<file path="src/rtl/leds_pwm.sv">
// Wishbone-mapped PWM LED controller: one duty register per colour channel, shadowed so that
// duty changes take effect only at the PWM period boundary. rgb_leds_o[k] = {r, g, b}.
module leds_pwm #(
  parameter int unsigned N_GREEN  = 4,
  parameter int unsigned N_RGB    = 4,
  parameter int unsigned PWM_BITS = 8,
  parameter int unsigned PRE_BITS = 16,
  parameter int unsigned DW       = 32,
  parameter int unsigned AW       = 32
) (
  input  logic                  clk_i,
  input  logic                  rst_i,
  input  logic                  cyc_i,
  input  logic                  stb_i,
  input  logic                  we_i,
  input  logic [AW-1:0]         adr_i,
  input  logic [DW-1:0]         dat_i,
  output logic [DW-1:0]         dat_o,
  output logic                  ack_o,
  output logic                  err_o,
  output logic                  stall_o,
  output logic                  rty_o,
  output logic [N_GREEN-1:0]    green_leds_o,
  output logic [N_RGB-1:0][2:0] rgb_leds_o
);

  localparam int unsigned NCH = N_GREEN + 3 * N_RGB;

  logic [NCH-1:0][PWM_BITS-1:0] pending_q, pending_d;
  logic [NCH-1:0][PWM_BITS-1:0] active_q, active_d;
  logic [PRE_BITS-1:0]          prescale_q, prescale_d;
  logic                         enable_q, enable_d;
  logic [PRE_BITS-1:0]          pre_cnt_q, pre_cnt_d;
  logic [PWM_BITS-1:0]          pwm_cnt_q, pwm_cnt_d;
  logic [NCH-1:0]               led_q, led_d;
  logic                         ack_q, ack_d;
  logic                         err_q, err_d;
  logic [DW-1:0]                dat_q, dat_d;

  logic req, adr_ok, tick, wrap;

  assign req    = cyc_i & stb_i;
  // Full-width compare also rejects any set upper address bits.
  assign adr_ok = (adr_i <= AW'(NCH));
  assign tick   = enable_q && (pre_cnt_q >= prescale_q);
  assign wrap   = tick && (pwm_cnt_q == {PWM_BITS{1'b1}});

  // Bus decode and register writes
  always_comb begin
    pending_d  = pending_q;
    prescale_d = prescale_q;
    enable_d   = enable_q;
    ack_d      = req & adr_ok;
    err_d      = req & ~adr_ok;
    dat_d      = '0;
    if (req && adr_ok) begin
      if (we_i) begin
        if (adr_i == '0) begin
          prescale_d = dat_i[PRE_BITS:1];
          enable_d   = dat_i[0];
        end
        for (int unsigned i = 0; i < NCH; i++) begin
          if (adr_i == AW'(i + 1)) pending_d[i] = dat_i[PWM_BITS-1:0];
        end
      end else begin
        if (adr_i == '0) dat_d = DW'({prescale_q, enable_q});
        for (int unsigned i = 0; i < NCH; i++) begin
          if (adr_i == AW'(i + 1)) dat_d = DW'(pending_q[i]);
        end
      end
    end
  end

  // Prescaler, PWM counter, shadow transfer and output compare
  always_comb begin
    pre_cnt_d = '0;
    pwm_cnt_d = '0;
    if (enable_q) begin
      pre_cnt_d = tick ? '0 : pre_cnt_q + 1'b1;
      pwm_cnt_d = tick ? pwm_cnt_q + 1'b1 : pwm_cnt_q;
    end
    // Taking pending_d lets a write on the wrap tick win over the old pending value.
    active_d = (!enable_q || wrap) ? pending_d : active_q;
    led_d    = '0;
    for (int unsigned i = 0; i < NCH; i++) begin
      led_d[i] = enable_q && (pwm_cnt_q < active_q[i]);
    end
  end

  always_ff @(posedge clk_i or posedge rst_i) begin
    if (rst_i) begin
      pending_q  <= '0;
      active_q   <= '0;
      prescale_q <= '0;
      enable_q   <= 1'b0;
      pre_cnt_q  <= '0;
      pwm_cnt_q  <= '0;
      led_q      <= '0;
      ack_q      <= 1'b0;
      err_q      <= 1'b0;
      dat_q      <= '0;
    end else begin
      pending_q  <= pending_d;
      active_q   <= active_d;
      prescale_q <= prescale_d;
      enable_q   <= enable_d;
      pre_cnt_q  <= pre_cnt_d;
      pwm_cnt_q  <= pwm_cnt_d;
      led_q      <= led_d;
      ack_q      <= ack_d;
      err_q      <= err_d;
      dat_q      <= dat_d;
    end
  end

  assign dat_o        = dat_q;
  assign ack_o        = ack_q;
  assign err_o        = err_q;
  assign stall_o      = 1'b0;
  assign rty_o        = 1'b0;
  assign green_leds_o = led_q[N_GREEN-1:0];

  for (genvar k = 0; k < N_RGB; k++) begin : g_rgb
    assign rgb_leds_o[k] = {led_q[N_GREEN+3*k], led_q[N_GREEN+3*k+1], led_q[N_GREEN+3*k+2]};
  end

endmodule

</file>
<file path="config.mk">
export PLATFORM = ihp-sg13g2
export DESIGN_NAME = leds_pwm
export DESIGN_NICKNAME = d
export VERILOG_FILES = /design/src/rtl/leds_pwm.sv
export SDC_FILE = /design/constraint.sdc
export NUM_CORES = 1
export LEC_CHECK = 0
export BUFFER_PORTS_ARGS = -buffer_cell sg13g2_buf_1
export CORE_AREA = 20 20 256 259
export CTS_BUF_LIST = sg13g2_buf_8
export DETAILED_ROUTE_END_ITERATION = 10
export DIE_AREA = 0 0 276 279
export GPL_ROUTABILITY_DRIVEN = 0
export PLACE_DENSITY = 0.75
export RECOVER_POWER = 50
export SYNTH_ARGS = -nofsm -noshare
export SYNTH_HDL_FRONTEND = slang
export SYNTH_SLANG_ARGS = --single-unit
</file>
<file path="constraint.sdc">
create_clock -name clk_i -period 9.1 [get_ports clk_i]
set_clock_uncertainty 0.1 [all_clocks]
set_input_delay 0.91 -clock clk_i [delete_from_list [all_inputs] [get_ports clk_i]]
set_output_delay 0.91 -clock clk_i [all_outputs]
set_load 0.02 [all_outputs]
</file>
==> results of run 1 <==
## logic make-up after synthesis
| family | after synthesis |
|---|---|
| buffers and inverters | 191 |
| flip-flops | 332 |
| other | 1 |
| XOR/XNOR | 15 |
| multiplexers | 284 |
| AO/OA/AOI/OAI | 235 |
| AND/OR/NAND/NOR | 457 |
## synthesized netlist by cell type, types with 3 or more instances
library cell  instances  area, um2
a221oi_1             38        552
nor2b_1              49        445
nand2_1              87        631
nand3b_1             10        127
a21oi_1              48        435
o21ai_1              83        753
nor2_1               52        377
dfrbpq_1            332      16300
or4_1                 7        102
nand2b_1             48        435
a21o_1               11        140
mux2_1              283       5130
nor4_1               17        185
buf_2                28        254
a22oi_1              55        597
buf_1                96        697
buf_4                 4       58.1
nor4_2                3       65.3
buf_16               13        590
and3_1                8        102
nor3_1               55        499
xor2_1                5       72.6
or2_1                16        145
and2_1               27        245
inv_1                48        261
xnor2_1              10        145
nand3_1              58        526
nand4_1              12        131
## path summary, 6_finish.rpt
| check | startpoint | end | slack, ps | cells past startpoint |
|---|---|---|---|---|
| max in group asynchronous | rst_i | pending_q[7] | 6340 | 9 |
| min | prescale_q[12] | dat_o[13] | 220 | 1 |
| min in group asynchronous | rst_i | active_q[49] | 870 | 2 |
| max | pre_cnt_q[14] | active_q[107] | 6030 | 11 |
| max reg2reg | pre_cnt_q[14] | active_q[107] | 6030 | 11 |
| min reg2reg | prescale_q[12] | dat_o[13] | 220 | 1 |
## per-layer routing
metal / wire (um) / track usage / up-vias / share of wire
Metal4: 2620 / 0.00518 / 2 / 0.042
Metal3: 28000 / 0.167 / 356 / 0.45
Metal2: 31700 / 0.257 / 5821 / 0.51
Metal1: - / - / 5972 / -
Metal5: 12 / 0 / - / 0.00019
## final cells by class
cell class              instances  area [um2]
tie cells                      17         123
multi-input cells             991       12000
repair buffers                254        1840
clock buffers                  57        1340
inverters                      49         267
flip-flops and latches        332       16300
clock inverters                 1        10.9
fillers                      2796       23400
## worst max-delay path: cells and delay by family, from the launching register on
| kind | cells | cell delay [ps] |
|---|---|---|
| DFF | 1 | 230 |
| buffers and inverters | 6 | 1500 |
| AOI/OAI and AO/OA | 3 | 780 |
| muxes | 1 | 220 |
| and+or+nand+nor | 1 | 110 |
## registers in the layout, indices dropped and copies added (netlist names)
signal      flops
prescale_q     16
dat_o          17
pre_cnt_q      16
led_q          16
enable_q        1
ack_o           1
pwm_cnt_q       8
active_q      128
err_o           1
pending_q     128
## stage by stage
stage / instance area (um2) / total power [W] / worst slack, ps / hold WS (ps) / utilization
2_1_floorplan: 30300 / 0.00205 / 2290 / 173 / -
3_3_place_gp: 30500 / 0.00204 / 5920 / 196 / 0.552
3_5_place_dp: 30500 / 0.00204 / 5890 / 210 / 0.552
4_1_cts: 31800 / 0.00285 / 6060 / 218 / 0.577
5_1_grt: 31800 / 0.00290 / 5820 / 224 / 0.576
6_report: 31800 / 0.00285 / 6030 / 215 / 0.576
## power by group through the flow
| stage | Combinational, W | Clock [W] | Sequential [W] |
|---|---|---|---|
| final | 0.0000558 | 0.000830 | 0.00196 |
| after detailed placement | 0.0000550 | 0 | 0.00198 |
| after global placement | 0.0000540 | 0 | 0.00198 |
| after CTS | 0.0000553 | 0.000829 | 0.00196 |
| after floorplan | 0.0000321 | 0 | 0.00201 |
| after global routing | 0.0000609 | 0.000880 | 0.00196 |
==> results.md, run 1 <==
- Max-fanout violation count: 0
- Slew Viols, Final: 0
- Final hold viol count: 0
- Avg WL per Cell: 36.6 um
- Period minus WS final: 3070 ps
- Xor/xnor share of the synthesized area: 0.00722
- Initial Util: 0.546
- Antenna diodes: 0
- Pwr per Cell Area: 89.5 nW/um2
- Cells after synthesis: 1515
- Most frequent cells in the layout: 332 x dfrbpq_1, 283 x mux2_1, 254 x buf_1
- Die Y: 279 um
- Leak: 1650 nW
- Gr usage total: 0.105
- Combinational group share of total power: 0.020
- Syn_area_per_cell: 19.9 um2
- Ratio of cells with drive above 1 in the final layout: 0.0370
- Hpwl dp: 48100 um
- Sw Pwr: 0.000411 W
- Worst path max stage delay: 350 ps
- # DRC: 0
- First-pass GRT wire length: 93900 um
- Post-Syn Area: 30100 um2
- Complex-gate fraction of the synthesized area: 0.0821
- Die span in x: 276 um
- Pint: 0.00244 W
- # nets final: 1765
- Yosys cell types: 37
- Outcome: completed
- Setup CP Type: reg -> reg
- Cell Count Post-Placement: 1643
- Sequential fraction of the synthesis area: 0.539
- Final std cells w/o fill: 1701
- Post-CTS setup buffer count: 0
- Grt ovf: 0
- Worst path required time: 9170 ps
- Max-capacitance violation count: 0
- CORE AREA: 55200 um2
- Largest family of logic cells by synthesized area: multiplexers
- CP Cell Sequence: or2_1, a221oi_1, a221oi_1, inv_1, o21ai_1, buf_1, buf_1, buf_1, buf_1, buf_1, mux2_1
- RSZ-0062 raised after global routing: no
- Worst Hold Class: reg -> reg
- Finish-stage setup viols: 0
- Worst Tran Pin Value: 939 ps
- Slew HR: 0.626
- Drt total wl: 62300 um
- Largest net degree at the start of global routing: 9
- Reg clk slew, reported paths: 30 ps
- PortBufs: 88
- Final period util: 0.337
- Ports: 121
- Net Sw Frac: 0.144
- Worst-path maximum fanout: 8
- Clock Root Buffer: buf_8
- Maximum clock insertion buffer count: 3
- Yosys warnings: 1
- Number of clock sinks: 332
- Critical Path AT: 3140 ps
- Pre-antenna DRT Iters: 5
- Post-cts resize count: 0
- CTS Hold Bufs: 0
- Critical path launch point type: flop
- Total Neg Setup Slack: 0 ps
- Maximum VDD drop: 1.15 mV
- Max Freq: 326 MHz
- Htree depth: 3
- Tap Count: 0
- Antenna viol nets, final: 0
- Endpoint class of the critical path: flop
- Die area: 77000 um2
- Area Growth Syn to Fin: 5.55%
- Simple-Gate Fraction of Synth Area: 0.137
- Vias/cell: 7.14
- Sequential group share of total power: 0.689
- Synth Register Bits: 332
- Ys flop type: dfrbpq_1
- Row Count: 62
- TritonCTS Buffers: 51
- Most common cell after layout, fill and taps aside: dfrbpq_1
- Vias: 12151
- Worst-skew pair later-pin latency: 300 ps
- Proportion of synthesized area in mux cells: 0.172
- Most used cell, CP: buf_1
- Worst path slowest cell: o21ai_1
- Number of global-route vias before repair: 12542
- Iteration-0 DRC Markers: 745
- Initial antenna violation count: 0
- Clock network power share: 0.291
- CTS tree: done
Note: power is estimated with default switching activity, not from simulation.
==> run 2: changes to the inputs <==
- ABC_AREA: unset -> 1
- CORE_AREA: 20 20 256 259 -> 20 20 254 257
- DIE_AREA: 0 0 276 279 -> 0 0 274 277
- PLACE_DENSITY: 0.75 -> 0.79
- clock period: 9.1 -> 2.7 ns (I/O delays scaled with it)
==> run 2 against run 1 <==
  * Via count increased by 21%
  * Cell area grew 1.5%
  * Power grew to 3.4 times the previous value
  * Synthesized area is 0.96% lower
  * Clock power grew to 3.4 times the previous value
  * Combinational power increased to 3.0 times the previous value
  * First-iteration DRC count is 56% higher
  * Largest power group unchanged
==> results.md, run 2 <==
- Outcome: completed
- Maximum clock insertion buffer count: 3
- Die area: 75900 um2
- Final hold viol count: 0
- Ratio of cells with drive above 1 in the final layout: 0.0534
- # nets final: 2291
- CORE AREA: 53900 um2
- Total Neg Setup Slack: 0 ps
- Area after DPL: 30900 um2
- Ys flop type: dfrbpq_1
- Syn_area_per_cell: 15.3 um2
- Reg2reg path depth: 13
- Worst-skew pair later-pin latency: 300 ps
- Vias/cell: 6.61
- PortBufs: 88
- Hpwl dp: 51300 um
- Clock Root Buffer: buf_8
- Pre-antenna DRT Iters: 5
- Initial antenna violation count: 0
- Avg WL per Cell: 29.8 um
- Cells after synthesis: 1958
- CP Launch Point: pwm_cnt_q[0]
- Max-fanout violation count: 0
- Final worst slack: 390 ps
- RSZ-0062 raised after global routing: no
- Die Y: 277 um
- R2r setup slk: 390 ps
- Die span in x: 274 um
- Grt ovf: 0
- Ports: 121
- Synth area leaders: dfrbpq_1 54%, nand2_1 15%, o21ai_1 6.6%
- Worst Hold Class: in -> reg
- Fillcell total: 2764
- Worst-path maximum fanout: 8
- Most common cell after layout, fill and taps aside: nand2_1
- Gr usage total: 0.112
- Reg clk slew, reported paths: 30 ps
- Number of clock sinks: 332
- Final std cells w/o fill: 2228
- FF-to-FF End: active_q[20]
- Yosys cell types: 27
- Endpoint class of the critical path: flop
- CTS Hold Bufs: 0
- Iteration-0 DRC Markers: 1159
- Design area: 32300 um2
- Setup CP Type: reg -> reg
- Most frequent cells in the layout: 612 x nand2_1, 332 x dfrbpq_1, 313 x buf_1
- Finish-stage setup viols: 0
- Maximum VDD drop: 7.12 mV
- Initial Util: 0.554
- Synth area leader: dfrbpq_1
- Tap Count: 0
- Pwr per Cell Area: 298 nW/um2
- Slew Viols, Final: 0
- Antenna diodes: 0
- Slew HR: 0.799
- Row Count: 61
- Post-CTS setup buffer count: 0
- CTS tree: done
- Pre-CTS setup slack: 310 ps
- Post-cts resize count: 0
- Cell Count Post-Placement: 2169
- Largest net degree at the start of global routing: 9
- Area Growth Syn to Fin: 8.17%
- Antenna viol nets, final: 0
- Critical path launch point type: flop
- Critical Path AT: 2390 ps
- # DRC: 0
- Post-Syn Area: 29900 um2
- Max Freq: 433 MHz
- First-pass GRT wire length: 100000 um
- Most frequent cells after synthesis: 612 x nand2_1, 332 x dfrbpq_1, 216 x o21ai_1, 145 x nand3_1, 124 x nor2_1
- Worst path required time: 2780 ps
- Worst r2r src: pwm_cnt_q[0]
- Drt total wl: 66400 um
- Vias: 14722
- Critical path capture point: active_q[20]
- Final period util: 0.856
- Sequential fraction of the synthesis area: 0.545
- TritonCTS Buffers: 51
- Top-count cell post-synth: nand2_1
- Yosys warnings: 1
- Worst Tran Pin Value: 505 ps
- Area share of the largest cell type after synthesis: 0.545
- Htree depth: 3
- Leak: 1510 nW
- Synth Register Bits: 332
- Number of global-route vias before repair: 14209
- Max-capacitance violation count: 0
- Period minus WS final: 2310 ps
-- run 2: cell types whose count changed after synthesis, moves of 36 or more --
cell and change:
nand2_1 +525, mux2_1 -283, nor2_1 +72, inv_1 +67
o21ai_1 +133, buf_1 -38, buf_4 +36, nand3_1 +87
-- run 2: metrics by stage --
step	hold slack, ps	total power, W	util
final	57.3	0.00962	0.599
after floorplan	159	0.00681	-
after detailed placement	180	0.00686	0.574
after CTS	32.2	0.00961	0.600
after global routing	38.7	0.00978	0.599
after global placement	176	0.00686	0.574
-- run 2: worst min path at each step --
| stage | start | endpoint | slack (ps) | cells past startpoint |
|---|---|---|---|---|
| final | dat_i[14] | prescale_q[13] | 60 | 3 |
| after global routing | dat_i[12] | prescale_q[11] | 40 | 3 |
| after CTS | dat_i[14] | prescale_q[13] | 30 | 3 |
| after detailed placement | active_q[118] | active_q[118] | 180 | 2 |
| after global placement | active_q[8] | active_q[8] | 180 | 2 |
| after floorplan | pre_cnt_q[0] | pre_cnt_q[0] | 160 | 1 |
-- run 2: final cells by class --
class,count,area [um2],area share
Clock buffer,58,1370,0.0424
Inverter,116,633,0.0196
Timing Repair Buffer,324,2420,0.0749
Tie cell,17,123,0.00382
Sequential cell,332,16300,0.504
Multi-Input combinational cell,1380,11500,0.356
Clock inverter,1,5.44,0.000169
-- run 2: cells by family (layout without fill, tap and decap cells) --
logic type      Yosys count  after routing  synth area share
simple gates           1044           1044             0.276
compound gates          336            336             0.108
flops                   332            332             0.545
buf+inv                 245            499            0.0705
other cells               1             17          0.000243
-- run 2: power breakdown --
| group | internal [W] | switching [W] |
|---|---|---|
| logic | 0.0000314 | 0.000135 |
| registers | 0.00663 | 0.0000000891 |
| clock network | 0.00158 | 0.00125 |
| total | 0.00824 | 0.00138 |
-- run 2: critical path, stage by stage, from the launching register on --
cell	delay [ps]
dfrbpq_1	230
nand2_1	100
nor2_1	130
nand2_1	110
nor2_1	130
nand2_1	100
inv_1	70
nand2_1	110
o21ai_1	290
nand2_2	290
buf_1	240
buf_1	190
nand2_1	60
nand2_1	50
-- run 2: metal layers --
layer | vias up | track usage | routed length, um
Metal1 | 7163 | - | -
Metal2 | 6869 | 0.267 | 31100
Metal3 | 683 | 0.186 | 30700
Metal4 | 7 | 0.00586 | 4610
Metal5 | - | 0 | 21
==> run 3: changes to the inputs <==
- CTS_CLUSTER_SIZE: unset -> 8
- GPL_TIMING_DRIVEN: unset -> 0
==> run 3 against run 2 <==
  * Utilization is 1.7 points higher
  * Sequential cell count stayed put
  * Final cell count is 2.7% higher
  * Non-clock buffer count is 62 higher
  * Wire length is 20% higher
  * Clock power hardly changed
  * Critical endpoint is now active_q[23]
==> results.md, run 3 (synthesized netlist as in run 2, its figures left out) <==
- Area Growth Syn to Fin: 11.2%
- Leak: 1450 nW
- TritonCTS Buffers: 51
- Largest net degree at the start of global routing: 9
- Worst r2r src: pwm_cnt_q[2]
- Metal4 WL: 8590 um
- Initial antenna violation count: 0
- Number of clock sinks: 332
- Finish-stage setup viols: 0
- Gr usage total: 0.135
- Maximum VDD drop: 5.27 mV
- Uppermost layer routed: Metal5
- Worst-skew pair later-pin latency: 300 ps
- Avg WL per Cell: 34.8 um
- First-pass GRT wire length: 116000 um
- Slew HR: 0.815
- Critical Path AT: 2650 ps
- Period minus WS final: 2580 ps
- Die span in x: 274 um
- Ratio of cells with drive above 1 in the final layout: 0.0786
- Pre-antenna DRT Iters: 5
- Worst Hold Launch: dat_i[11]
- Most frequent cells in the layout: 612 x nand2_1, 332 x dfrbpq_1, 314 x buf_1
- # DRC: 0
- Iteration-0 DRC Markers: 1422
- CTS tree: done
- Die area: 75900 um2
- Ports: 121
- CORE AREA: 53900 um2
- Reg2reg path depth: 15
- # nets final: 2353
- Critical path launch point type: flop
- Initial Util: 0.554
- R2r setup slk: 120 ps
- Final period util: 0.954
- DR WL Metal3: 35400 um
- Tap Count: 0
- PortBufs: 88
- Worst path required time: 2770 ps
- Wire length on Metal2: 34600 um
- Row Count: 61
- Vias/cell: 6.85
- Hold depth: 3
- Max-capacitance violation count: 0
- Grt ovf: 0
- Total Neg Setup Slack: 0 ps
- Fin util: 0.616
- Worst Tran Pin Value: 464 ps
- Hpwl dp: 62000 um
- Number of global-route vias before repair: 14878
- Endpoint class of the critical path: flop
- CP Launch Point: pwm_cnt_q[2]
- Tot Pwr: 0.00965 W
- Most common cell after layout, fill and taps aside: nand2_1
- Design area: 33200 um2
- Worst Hold Class: in -> reg
- Hold slack final: 58.6 ps
- Slew Viols, Final: 0
- Worst-path maximum fanout: 8
- Outcome: completed
- Drt total wl: 79600 um
- CTS Hold Bufs: 0
- Reg clk slew, reported paths: 30 ps
- Final hold viol count: 0
- Maximum clock insertion buffer count: 3
- Antenna diodes: 0
- Vias: 15670
- Die Y: 277 um
- Max Freq: 388 MHz
- Max-fanout violation count: 0
- Pwr per Cell Area: 291 nW/um2
- Htree depth: 3
- Area after DPL: 31800 um2
- Setup CP Type: reg -> reg
- Clock Root Buffer: buf_8
- RSZ-0062 raised after global routing: no
- Antenna viol nets, final: 0
[run 3: worst paths after layout]
| path | to |
|---|---|
| worst min register to register | active_q[26] |
| worst min-delay path | prescale_q[10] |
| max in group asynchronous | pending_q[67] |
| worst max register to register | active_q[23] |
| min in group asynchronous | pending_q[102] |
| worst max-delay path | active_q[23] |
[run 3: per-stage QoR]
stage | std cells | setup slack, ps
after global placement | 2062 | -95.1
after floorplan | 1974 | 680
after detailed placement | 2231 | 33.3
final | 2289 | 123
after global routing | 2289 | 14.0
after CTS | 2289 | 108
[run 3: timing repair]
action | 4_1_cts | 5_1_grt
setup buffers | 0 | 0
endpoints found under the setup margin | 0 | 8
resized for setup | 0 | 1
[run 3: cell type report]
type                            count  area [um2]
Timing Repair Buffer              257        1870
Buffer                            129        1470
Sequential cell                   332       16300
Inverter                          116         633
Clock buffer                       57        1340
Fill cell                        2784       20700
Tie cell                           17         123
Clock inverter                      1        10.9
Multi-Input combinational cell   1380       11500
[run 3: critical path, stage by stage, from the launching register on]
cell and delay [ps]:
dfrbpq_1 200, inv_1 170, nor2_1 160, nand2_1 100
nor2_1 140, nand2_1 100, inv_1 60, nand2_1 100
o21ai_1 190, buf_2 160, buf_8 100, buf_2 200
buf_2 150, buf_1 220, nand3_1 230, nand2_1 80
[run 3: where the power goes]
| group | switching, W | internal, W | total (W) |
|---|---|---|---|
| logic | 0.000149 | 0.0000460 | 0.000195 |
| registers | 0.0000000665 | 0.00662 | 0.00662 |
| clock network | 0.00127 | 0.00156 | 0.00283 |
[run 3: per-layer routing]
layer | track usage | up-vias
Metal1 | - | 7297
Metal2 | 0.314 | 7364
Metal3 | 0.215 | 952
Metal4 | 0.0203 | 57
Metal5 | 0.00399 | -
